<file path="config.mk">
export PLATFORM = ihp-sg13g2
export DESIGN_NAME = keypad_scan_ctrl
export DESIGN_NICKNAME = d
export VERILOG_FILES = /design/src/rtl/keypad_pkg.sv /design/src/rtl/keypad_tick_gen.sv /design/src/rtl/keypad_scan_ctrl.sv
export SDC_FILE = /design/constraint.sdc
export NUM_CORES = 1
export LEC_CHECK = 0
export BUFFER_PORTS_ARGS = -buffer_cell sg13g2_buf_2
export CAP_MARGIN = 20
export CORE_ASPECT_RATIO = 1.2
export CORE_MARGIN = 17
export CORE_UTILIZATION = 40
export DETAILED_ROUTE_END_ITERATION = 16
export GPL_TIMING_DRIVEN = 0
export HOLD_SLACK_MARGIN = 0.02
export PLACE_DENSITY = 0.57
export SLEW_MARGIN = 5
export SYNTH_ARGS = -nofsm -noshare
export SYNTH_HDL_FRONTEND = slang
export SYNTH_SLANG_ARGS = --single-unit
</file>
<file path="constraint.sdc">
create_clock -name clk -period 3.5 [get_ports clk]
set_input_delay 0.7 -clock clk [delete_from_list [all_inputs] [get_ports clk]]
set_output_delay 0.7 -clock clk [all_outputs]
set_load 0.1 [all_outputs]
</file>
<file path="src/rtl/keypad_pkg.sv">
// Shared types, one-hot constants and the column/row to hex key map
// for the 4x4 hex keypad scan controller.
package keypad_pkg;

   typedef enum logic [1:0] {
      SCAN     = 2'd0,
      DEBOUNCE = 2'd1,
      HOLD     = 2'd2,
      RELEASE  = 2'd3
   } state_t;

   localparam logic [3:0] ONE   = 4'b0001;
   localparam logic [3:0] TWO   = 4'b0010;
   localparam logic [3:0] THREE = 4'b0100;
   localparam logic [3:0] FOUR  = 4'b1000;

   // Hex code of the key at a one-hot column and one-hot row; 0 for illegal codes
   function automatic logic [3:0] key_map(input logic [3:0] col, input logic [3:0] row);
      logic [3:0] code;
      code = 4'h0;
      case (col)
         ONE: begin
            case (row)
               ONE:     code = 4'h1;
               TWO:     code = 4'h4;
               THREE:   code = 4'h7;
               FOUR:    code = 4'hE;
               default: code = 4'h0;
            endcase
         end
         TWO: begin
            case (row)
               ONE:     code = 4'h2;
               TWO:     code = 4'h5;
               THREE:   code = 4'h8;
               FOUR:    code = 4'h0;
               default: code = 4'h0;
            endcase
         end
         THREE: begin
            case (row)
               ONE:     code = 4'h3;
               TWO:     code = 4'h6;
               THREE:   code = 4'h9;
               FOUR:    code = 4'hF;
               default: code = 4'h0;
            endcase
         end
         FOUR: begin
            case (row)
               ONE:     code = 4'hA;
               TWO:     code = 4'hB;
               THREE:   code = 4'hC;
               FOUR:    code = 4'hD;
               default: code = 4'h0;
            endcase
         end
         default: code = 4'h0;
      endcase
      return code;
   endfunction

endpackage

</file>
<file path="src/rtl/keypad_tick_gen.sv">
// Free-running divider: tick is high for one clk every SCAN_DIV cycles.
module keypad_tick_gen #(
   parameter int SCAN_DIV = 1000
) (
   input  logic clk,
   input  logic rst_n,
   output logic tick
);

   localparam int W = $clog2(SCAN_DIV);

   logic [W-1:0] count;

   assign tick = (count == W'(SCAN_DIV - 1));

   // Count 0..SCAN_DIV-1 and wrap on the tick cycle
   always_ff @(posedge clk) begin
      if (!rst_n) begin
         count <= '0;
      end else if (tick) begin
         count <= '0;
      end else begin
         count <= count + W'(1);
      end
   end

endmodule

</file>
<file path="src/rtl/keypad_scan_ctrl.sv">
// Keypad scan sequencer and debouncer: rotates column strobes, synchronizes
// the row lines and accepts a single debounced key with a one-cycle strobe.
module keypad_scan_ctrl
   import keypad_pkg::*;
#(
   parameter int SCAN_DIV     = 1000,
   parameter int DEBOUNCE_CNT = 8
) (
   input  logic       clk,
   input  logic       rst_n,
   input  logic [3:0] rows_in,
   output logic [3:0] cols_out,
   output logic [3:0] key_code,
   output logic       key_valid,
   output logic       key_held
);

   localparam int CW = $clog2(DEBOUNCE_CNT + 1);

   logic         tick;
   logic [3:0]   rows_m;
   logic [3:0]   rows_s;
   state_t       state;
   state_t       state_next;
   logic [3:0]   col_next;
   logic [3:0]   row_lat;
   logic [3:0]   row_next;
   logic [CW-1:0] cnt;
   logic [CW-1:0] cnt_next;
   logic [CW-1:0] cnt_inc;
   logic [3:0]   code_next;
   logic         valid_next;
   logic         held_next;
   logic         rows_onehot;
   logic [3:0]   col_rotated;

   keypad_tick_gen #(
      .SCAN_DIV (SCAN_DIV)
   ) u_tick_gen (
      .clk   (clk),
      .rst_n (rst_n),
      .tick  (tick)
   );

   assign cnt_inc     = cnt + CW'(1);
   assign rows_onehot = $onehot(rows_s);
   assign col_rotated = {cols_out[2:0], cols_out[3]};

   // Two-flop synchronizer for the asynchronous row lines
   always_ff @(posedge clk) begin
      if (!rst_n) begin
         rows_m <= 4'b0000;
         rows_s <= 4'b0000;
      end else begin
         rows_m <= rows_in;
         rows_s <= rows_m;
      end
   end

   // Scan/debounce decisions, taken only on scan ticks
   always_comb begin
      state_next = state;
      col_next   = cols_out;
      row_next   = row_lat;
      cnt_next   = cnt;
      code_next  = key_code;
      valid_next = 1'b0;
      held_next  = key_held;
      if (tick) begin
         case (state)
            SCAN: begin
               if (rows_onehot) begin
                  row_next = rows_s;
                  if (DEBOUNCE_CNT == 1) begin
                     code_next  = key_map(cols_out, rows_s);
                     valid_next = 1'b1;
                     held_next  = 1'b1;
                     cnt_next   = '0;
                     state_next = HOLD;
                  end else begin
                     cnt_next   = CW'(1);
                     state_next = DEBOUNCE;
                  end
               end else begin
                  col_next = col_rotated;
               end
            end
            DEBOUNCE: begin
               if (rows_s == row_lat) begin
                  if (cnt_inc == CW'(DEBOUNCE_CNT)) begin
                     code_next  = key_map(cols_out, row_lat);
                     valid_next = 1'b1;
                     held_next  = 1'b1;
                     cnt_next   = '0;
                     state_next = HOLD;
                  end else begin
                     cnt_next = cnt_inc;
                  end
               end else begin
                  cnt_next   = '0;
                  col_next   = col_rotated;
                  state_next = SCAN;
               end
            end
            HOLD: begin
               if (rows_s != row_lat) begin
                  cnt_next   = '0;
                  state_next = RELEASE;
               end
            end
            RELEASE: begin
               if (rows_s == 4'b0000) begin
                  if (cnt_inc == CW'(DEBOUNCE_CNT)) begin
                     held_next  = 1'b0;
                     cnt_next   = '0;
                     col_next   = col_rotated;
                     state_next = SCAN;
                  end else begin
                     cnt_next = cnt_inc;
                  end
               end else begin
                  cnt_next = '0;
               end
            end
            default: begin
               state_next = SCAN;
               cnt_next   = '0;
            end
         endcase
      end
   end

   // State, column strobe and output registers
   always_ff @(posedge clk) begin
      if (!rst_n) begin
         state     <= SCAN;
         cols_out  <= ONE;
         row_lat   <= 4'b0000;
         cnt       <= '0;
         key_code  <= 4'h0;
         key_valid <= 1'b0;
         key_held  <= 1'b0;
      end else begin
         state     <= state_next;
         cols_out  <= col_next;
         row_lat   <= row_next;
         cnt       <= cnt_next;
         key_code  <= code_next;
         key_valid <= valid_next;
         key_held  <= held_next;
      end
   end

endmodule
</file>
==> results_dict.tcl, run 1 <==
set metrics [dict create \
    via_per_inst 5.78 \
    gr-usage-all-layers 0.0563 \
    synth_area_per_cell_sq_um 15.4 \
    number_of_instances_resized_during_post_cts_repair 0 \
    p_per_area_nw_per_um2 172 \
    fmaxAchievable_mhz 620 \
    share_comb_of_total_power 0.035 \
    netlist_instances 267 \
    max_slew_violation_count 0 \
    ctsHoldBuffers 0 \
    num_tap_cells 0 \
    final_core_utilization 0.486 \
    yosys_most_used_dff "dfrbpq_1" \
    final_wtd_congestion 0.452 \
    pins_over_their_fanout_limit 0 \
    area.growth.synth_to_final_pct 15.6 \
    run_status "complete, no violations" \
    detailroute.wirelength.metal4_microns 502 \
    setup_repair_after_global_routing_missed_its_margin "false" \
    design.portCount 16 \
    power.static_leakage_uw 0.324 \
    yosys_register_bits 38 \
    grt-ovfl-total 0 \
    clk_latency_ns 0.22 \
    wl_per_cell_microns 21.0 \
    vias_in_the_first_global_route 1922 \
    cts.clk_slew.worst_paths_ns 0.04 \
    synth.distinct_cells 33 \
    topRoutingLayerUsed "Metal4" \
    grt_first_pass_wirelength_microns 11500 \
    die_area_sq_um 18300 \
    drc 0 \
    ys_warn_count 1 \
    final_net_count 349 \
    hp-start "rows_m[3]" \
    clock-sinks 38 \
    port-buffer-count 14 \
    postcts_setup_bufs 0 \
    finalClockSkew_ns 0.00471 \
    maxSlewHeadroom 0.883 \
    initial_utilization 0.421 \
    switching_power_uw 120 \
    buffer_depth_of_the_longest_clock_path 2 \
    die_width_microns 126 \
    final.period_utilization 0.461 \
    fp-row-count 28 \
    clkPwrFrac 0.236 \
    grt_antenna_before_repair 0 \
    critPathLaunch "u_tick_gen.count[1]" \
    core_area_sq_um 9750 \
    n_antenna_cell 0 \
    drtIter0Drc 120 \
    reg_to_reg_start "u_tick_gen.count[1]" \
    required_worst_endpoint_ns 3.61 \
    worst_ir_drop_vdd_v 0.00186 \
    detail_route.first_pass.iterations 4 \
    cts_buffers 9 \
    crit_path_end_kind "flip-flop" \
    finalWirelength_microns 7200 \
    max_slew.worst_pin.slew_ns 0.293 \
    final_setup_fails 0 \
    part_of_the_total_power_dissipated_in_sequential_elements 0.729 \
    post_route_cells_drive_above_1_share 0.0904 \
    root_buffer "buf_4" \
    total_design_power_uw 817 \
    crit_type "flip-flop to flip-flop" \
    clock_tree.htree_level_count 3 \
    min-delay-path-class "flip-flop to flip-flop" \
    setup.worst_path.start_class "flip-flop" \
    p_sw_frac 0.146 \
    final.min_clock_period_ns 1.61 \
    worstPathArrival_ns 1.72 \
    tns_ns 0 \
    ant_nets 0 \
    tritoncts "built" \
    drv.max_cap_violation_count 0 \
    fillerInstances 607 \
    routedLengthmetal2_microns 3870 \
    grt_max_degree 9 \
    synth_seq_area_share 0.454 \
    timing.critical_path.fanout_max 8 \
    dpl.hpwl_microns 5580 \
    p_int_uw 697 \
    die-height_microns 145 \
    post_synth_instance_area_sq_um 4100 \
    metal3_wirelength_microns 2830 \
    timing.final.hold_violations 0 \
    via_count 1982 \
]
## cells in the final DEF, fill, tap and decap left out, drive strengths merged
| master | netlist | layout |
|---|---|---|
| buf | 16 | 53 |
| dfrbpq | 38 | 38 |
| tiehi | 1 | 38 |
| nor2 | 27 | 27 |
| nand3 | 20 | 20 |
| a21oi | 20 | 20 |
| o21ai | 19 | 19 |
| and2 | 15 | 15 |
| nand2 | 13 | 13 |
| nand4 | 12 | 12 |
| nor2b | 11 | 11 |
| xnor2 | 9 | 9 |
| inv | 7 | 9 |
| xor2 | 9 | 9 |
| nor3 | 7 | 7 |
| a22oi | 7 | 7 |
| nand2b | 6 | 6 |
| a21o | 5 | 5 |
| and3 | 5 | 5 |
| nor4 | 5 | 5 |
| or4 | 4 | 4 |
| and4 | 3 | 3 |
| nand3b | 3 | 3 |
| mux2 | 2 | 2 |
| or2 | 1 | 1 |
| or3 | 1 | 1 |
| a221oi | 1 | 1 |
## worst paths after layout
kind / endpoint / cells after the start / slack [ns]
setup / recovery: cnt[0] / 6 / 1.89
hold / removal: rows_s[3] / 1 / 0.26
setup reg to reg: cnt[0] / 6 / 1.89
hold reg to reg: rows_s[3] / 1 / 0.26
## Yosys cell counts (4+ instances only)
cell,instances,area share
a21o_1,5,0.015
a21oi_1,19,0.042
a22oi_1,7,0.019
and2_1,15,0.033
and3_1,5,0.015
buf_1,12,0.021
dfrbpq_1,38,0.45
inv_1,7,0.0093
nand2_1,13,0.023
nand2b_1,6,0.013
nand3_1,20,0.044
nand4_1,12,0.032
nor2_1,27,0.048
nor2b_1,11,0.024
nor3_1,7,0.015
nor4_1,4,0.011
o21ai_1,19,0.042
xnor2_1,9,0.032
xor2_1,9,0.032
## per-stage QoR
step / hold slack (ns) / cell area [sq um] / setup slack [ns] / std cells
floorplan: 0.249 / 4370 / 2.10 / 304
global placement: 0.250 / 4500 / 1.80 / 318
detailed placement: 0.251 / 4600 / 1.76 / 332
CTS: 0.261 / 4740 / 1.87 / 343
global route: 0.267 / 4740 / 1.72 / 343
finish: 0.257 / 4740 / 1.89 / 343
## sequential cells by signal, summed over array words and instances (netlist names)
| register | flops |
|---|---|
| rows_m | 4 |
| row_lat | 4 |
| cols_out | 4 |
| key_valid | 1 |
| u_tick_gen.count | 10 |
| key_code | 4 |
| key_held | 1 |
| state | 2 |
| rows_s | 4 |
| cnt | 4 |
## critical path, cell delays in order (launching register included)
cell	delay (ns)
dfrbpq_1	0.22
nand4_1	0.25
or4_2	0.28
buf_4	0.10
buf_1	0.15
nor3_1	0.28
mux2_1	0.22
## layer usage
metal | GRT usage | vias to the layer above
Metal5 | 0 | -
Metal4 | 0.00600 | 0
Metal3 | 0.0807 | 53
Metal2 | 0.146 | 845
Metal1 | - | 1084
## power by group through the flow
stage               Combinational [uW]  Clock [uW]  Sequential [uW]
floorplan                         20.6           0              602
global placement                  27.3           0              603
detailed placement                28.3           0              603
CTS                               28.5         204              595
global route                      32.7         219              596
finish                            28.8         193              596
## kinds of logic after synthesis
| group | after synthesis | synth area share |
|---|---|---|
| muxes | 2 | 0.00929 |
| AOI/OAI and AO/OA | 52 | 0.125 |
| DFF | 38 | 0.454 |
| buffers and inverters | 23 | 0.0420 |
| and+or+nand+nor | 133 | 0.304 |
| other | 1 | 0.00177 |
| xor gates and xnor gates | 18 | 0.0637 |
## cell type report
class,count,area [sq um],share of cell area
Clock inverter,2,10.9,0.00230
Sequential cell,38,1860,0.393
Timing Repair Buffer,28,229,0.0482
Clock buffer,9,131,0.0276
Multi-Input combinational cell,205,2060,0.435
Inverter,7,38.1,0.00804
Buffer,16,134,0.0283
Tie cell,38,276,0.0582
Note: power is estimated with default switching activity, not from simulation.
==> inputs of run 2 (changes only) <==
clock period = 1.65 ns   (was 3.5 ns; I/O delays follow)
==> run 2 against run 1 <==
Utilization is 0.24 points higher; non-clock buffer count is 2 higher; global-route usage stayed put; setup slack worse by 1.8 ns; sequential cell count stayed put; critical path type unchanged.
==> results_dict.tcl, run 2 (synthesis results as in run 1) <==
set metrics [dict create \
    run_status "complete, no violations" \
    ctsHoldBuffers 0 \
    crit_path_end_kind "flip-flop" \
    clock-sinks 38 \
    buffer_depth_of_the_longest_clock_path 2 \
    largest-register "u_tick_gen.count" \
    p_per_area_nw_per_um2 364 \
    post_route_cells_drive_above_1_share 0.0957 \
    n_antenna_cell 0 \
    clock_tree.htree_level_count 3 \
    fp-row-count 28 \
    dpl.hpwl_microns 5580 \
    tritoncts "built" \
    die_width_microns 126 \
    via_count 2010 \
    pins_over_their_fanout_limit 0 \
    drv.max_cap_violation_count 0 \
    num_tap_cells 0 \
    final_net_count 351 \
    pre_cts_ws_ns 0.0397 \
    grt_first_pass_wirelength_microns 11500 \
    drc 0 \
    grt_antenna_before_repair 0 \
    root_buffer "buf_4" \
    timing.final.hold_violations 0 \
    worst_ir_drop_vdd_v 0.00392 \
    clk_latency_ns 0.22 \
    final_setup_fails 0 \
    area.growth.synth_to_final_pct 16.1 \
    die-height_microns 145 \
    die_area_sq_um 18300 \
    maxSlewHeadroom 0.883 \
    final_wtd_congestion 0.452 \
    final.period_utilization 0.931 \
    ant_nets 0 \
    worstPathArrival_ns 1.63 \
    crit_type "flip-flop to flip-flop" \
    required_worst_endpoint_ns 1.74 \
    setup.worst_path.start_class "flip-flop" \
    core_area_sq_um 9750 \
    max_slew_violation_count 0 \
    max_slew.worst_pin.slew_ns 0.293 \
    wl_per_cell_microns 21.1 \
    final.min_clock_period_ns 1.54 \
    grt_max_degree 9 \
    grt-ovfl-total 0 \
    vias_in_the_first_global_route 1922 \
    fmaxAchievable_mhz 651 \
    timing.critical_path.fanout_max 8 \
    port-buffer-count 14 \
    power.static_leakage_uw 0.323 \
    drtIter0Drc 132 \
    finalWirelength_microns 7280 \
    gr-usage-all-layers 0.0563 \
    flip_flop_count_of_the_largest_register_all_copies_and_words_added 10 \
    postLayoutSetupSlackWorst_ns 0.113 \
    via_per_inst 5.83 \
    cts_buffers 9 \
    mostFrequentLayoutCells "dfrbpq_1, tiehi, buf_1, nor2_1, nand3_1" \
    min-delay-path-class "flip-flop to flip-flop" \
    detail_route.first_pass.iterations 4 \
    design.portCount 16 \
    initial_utilization 0.421 \
    multi_input_area_sq_um 2070 \
    tns_ns 0 \
    seqCellArea_sq_um 1860 \
    fillerInstances 608 \
    setup_repair_after_global_routing_missed_its_margin "false" \
    finalClockSkew_ns 0.00469 \
    cts.clk_slew.worst_paths_ns 0.04 \
]
run 2: stage by stage:
| stage | utilization | hold WS (ns) | power (uW) | cells | cell area, sq um |
|---|---|---|---|---|---|
| 6_report | 0.488 | 0.257 | 1730 | 345 | 4760 |
| 5_1_grt | 0.488 | 0.223 | 1800 | 345 | 4760 |
| 4_1_cts | 0.486 | 0.241 | 1760 | 343 | 4740 |
| 3_5_place_dp | 0.472 | 0.251 | 1340 | 332 | 4600 |
| 3_3_place_gp | 0.461 | 0.250 | 1340 | 318 | 4500 |
| 2_1_floorplan | - | 0.249 | 1320 | 304 | 4370 |
run 2: metal layers:
layer   vias up  GRT usage  routed length [microns]
Metal3       49     0.0807                     2850
Metal2      874      0.146                     3970
Metal5        -          0                        0
Metal4        0    0.00600                      456
Metal1     1087          -                        -
run 2: worst paths after layout:
path / slack (ns) / end / cells after the start / startpoint
max reg2reg: 0.11 / row_lat[3] / 7 / u_tick_gen.count[1]
min: 0.26 / rows_s[3] / 1 / rows_m[3]
max: 0.11 / row_lat[3] / 7 / u_tick_gen.count[1]
min reg2reg: 0.26 / rows_s[3] / 1 / rows_m[3]
run 2: area by class of cell:
type / count / area share
buffer: 16 / 0.0282
clock buffer: 9 / 0.0274
clock inverter: 2 / 0.00228
inverter: 7 / 0.00800
multi-input combinational: 205 / 0.434
sequential: 38 / 0.391
tie: 38 / 0.0579
timing repair buffer: 30 / 0.0514
run 2: power breakdown:
group          switching (uW)  internal [uW]  total (uW)
Combinational            40.3           20.6        60.9
Clock                     207            203         410
Sequential               8.04           1260        1260
run 2: critical path: stages (launching register included):
cell      delay, ns
dfrbpq_1       0.22
nand4_1        0.25
or4_2          0.28
buf_4          0.10
buf_1          0.15
a21oi_1        0.19
nand3_1        0.12
a21oi_1        0.10
run 2: timing repair:
item / in CTS / in global routing
setup endpoints to repair: 0 / 4
setup buffers: 0 / 2
resized for setup: 0 / 1
==> inputs of run 3 (changes only) <==
CORE_UTILIZATION = 47   (was 40)
PLACE_DENSITY = 0.65   (was 0.57)
clock period = 1.6 ns   (was 1.65 ns; I/O delays follow)
==> run 3 against run 2 <==
Clock skew decreased by 0.00075 ns; clock-buffer cell count unchanged; highest routed layer unchanged; global-route usage increased by 1.1 points; sequential cell count unchanged.
==> results_dict.tcl, run 3 (synthesis results as in run 1) <==
set metrics [dict create \
    critPathLaunch "u_tick_gen.count[6]" \
    power.static_leakage_uw 0.235 \
    max_slew_violation_count 0 \
    grt-ovfl-total 0 \
    final_wtd_congestion 0.458 \
    port-buffer-count 14 \
    wl_per_cell_microns 20.7 \
    initial_utilization 0.491 \
    design.portCount 16 \
    finalClockSkew_ns 0.00395 \
    flip_flop_count_of_the_largest_register_all_copies_and_words_added 10 \
    run_status "complete, no violations" \
    fmaxAchievable_mhz 686 \
    ant_nets 0 \
    setup.worst_path.start_class "flip-flop" \
    die_width_microns 119 \
    finalWirelength_microns 7150 \
    tns_ns 0 \
    largest-register "u_tick_gen.count" \
    final.period_utilization 0.911 \
    gr-usage-all-layers 0.0670 \
    worstPathArrival_ns 1.56 \
    seqCellArea_sq_um 1860 \
    pins_over_their_fanout_limit 0 \
    grt_antenna_before_repair 0 \
    hp-start "rows_in[1]" \
    drc 0 \
    fillerInstances 499 \
    crit_type "flip-flop to flip-flop" \
    max_slew.worst_pin.slew_ns 0.314 \
    cts.clk_slew.worst_paths_ns 0.04 \
    required_worst_endpoint_ns 1.70 \
    via_per_inst 5.79 \
    min-delay-path-class "primary input to flip-flop" \
    num_tap_cells 0 \
    dpl.hpwl_microns 5410 \
    clk_latency_ns 0.23 \
    maxSlewHeadroom 0.875 \
    n_antenna_cell 0 \
    die-height_microns 136 \
    worst_ir_drop_vdd_v 0.00539 \
    tritoncts "built" \
    drtIter0Drc 240 \
    area.growth.synth_to_final_pct 16.2 \
    vias_in_the_first_global_route 1969 \
    grt_max_degree 9 \
    multi_input_area_sq_um 2070 \
    clock_tree.htree_level_count 3 \
    crit_path_end_kind "flip-flop" \
    final_cell_count_no_fill 346 \
    final_net_count 352 \
    core_area_sq_um 8350 \
    final.min_clock_period_ns 1.46 \
    numPlacedInstances 332 \
    drv.max_cap_violation_count 0 \
    detail_route.first_pass.iterations 4 \
    clock-sinks 38 \
    buffer_depth_of_the_longest_clock_path 2 \
    reg_to_reg_start "u_tick_gen.count[6]" \
    post_route_cells_drive_above_1_share 0.0925 \
    grt_first_pass_wirelength_microns 12000 \
    die_area_sq_um 16300 \
    final_setup_fails 0 \
    setup_repair_after_global_routing_missed_its_margin "false" \
    root_buffer "buf_4" \
    cts_buffers 9 \
    via_count 2003 \
    fp-row-count 26 \
    mostFrequentLayoutCells "dfrbpq_1, tiehi, buf_1" \
    p_per_area_nw_per_um2 375 \
    timing.critical_path.fanout_max 8 \
    timing.final.hold_violations 0 \
    total_design_power_uw 1790 \
]
==> run 3: cell count changes in the layout (fill, tap and decap cells not counted) <==
cell and change:
buf_1 +2, a21oi_2 +1, nor3_1 +1, buf_2 -1, a21oi_1 -1, nor3_2 -1
==> run 3: worst paths after layout <==
| path | endpoint | slack (ns) | cells past startpoint |
|---|---|---|---|
| worst max-delay path | row_lat[0] | 0.14 | 7 |
| worst min-delay path | rows_m[1] | 0.24 | 2 |
| worst max register to register | row_lat[0] | 0.14 | 7 |
| worst min register to register | rows_s[3] | 0.26 | 1 |
==> run 3: area by class of cell <==
type,count,share of cell area
Multi-Input combinational cell,205,0.433
Sequential cell,38,0.390
Tie cell,38,0.0578
Timing Repair Buffer,31,0.0525
Buffer,16,0.0282
Clock buffer,9,0.0274
Inverter,7,0.00799
Clock inverter,2,0.00228
==> run 3: worst max-delay path, stage by stage, from the launching register on <==
cell,delay [ns]
dfrbpq_1,0.22
nand3_1,0.21
or4_2,0.30
buf_4,0.09
buf_1,0.15
a21o_1,0.18
o21ai_1,0.11
a21oi_1,0.07
==> run 3: metal layers <==
layer	track usage	routed length (microns)
Metal4	0.00119	336
Metal3	0.0892	2820
Metal2	0.191	3990
Metal5	0	0
==> run 3: timing repair <==
action / 4_1_cts / 5_1_grt
endpoints found under the setup margin: 0 / 7
setup buffers: 0 / 3
hold buffers: 0 / 0
resized for setup: 0 / 1
==> run 3: metrics by stage <==
| step | hold slack (ns) | util | instance area, sq um | setup slack (ns) |
|---|---|---|---|---|
| 2_1_floorplan | 0.249 | - | 4370 | 0.290 |
| 3_3_place_gp | 0.252 | 0.539 | 4500 | -0.0329 |
| 3_5_place_dp | 0.251 | 0.551 | 4600 | 0.0535 |
| 4_1_cts | 0.229 | 0.568 | 4740 | 0.0299 |
| 5_1_grt | 0.214 | 0.571 | 4770 | 0.00778 |
| 6_report | 0.242 | 0.571 | 4770 | 0.143 |
==> run 3: power by group <==
part           internal (uW)  switching (uW)
Clock                    210             213
Combinational           21.2            42.5
Sequential              1290            8.44
Total                   1530             263
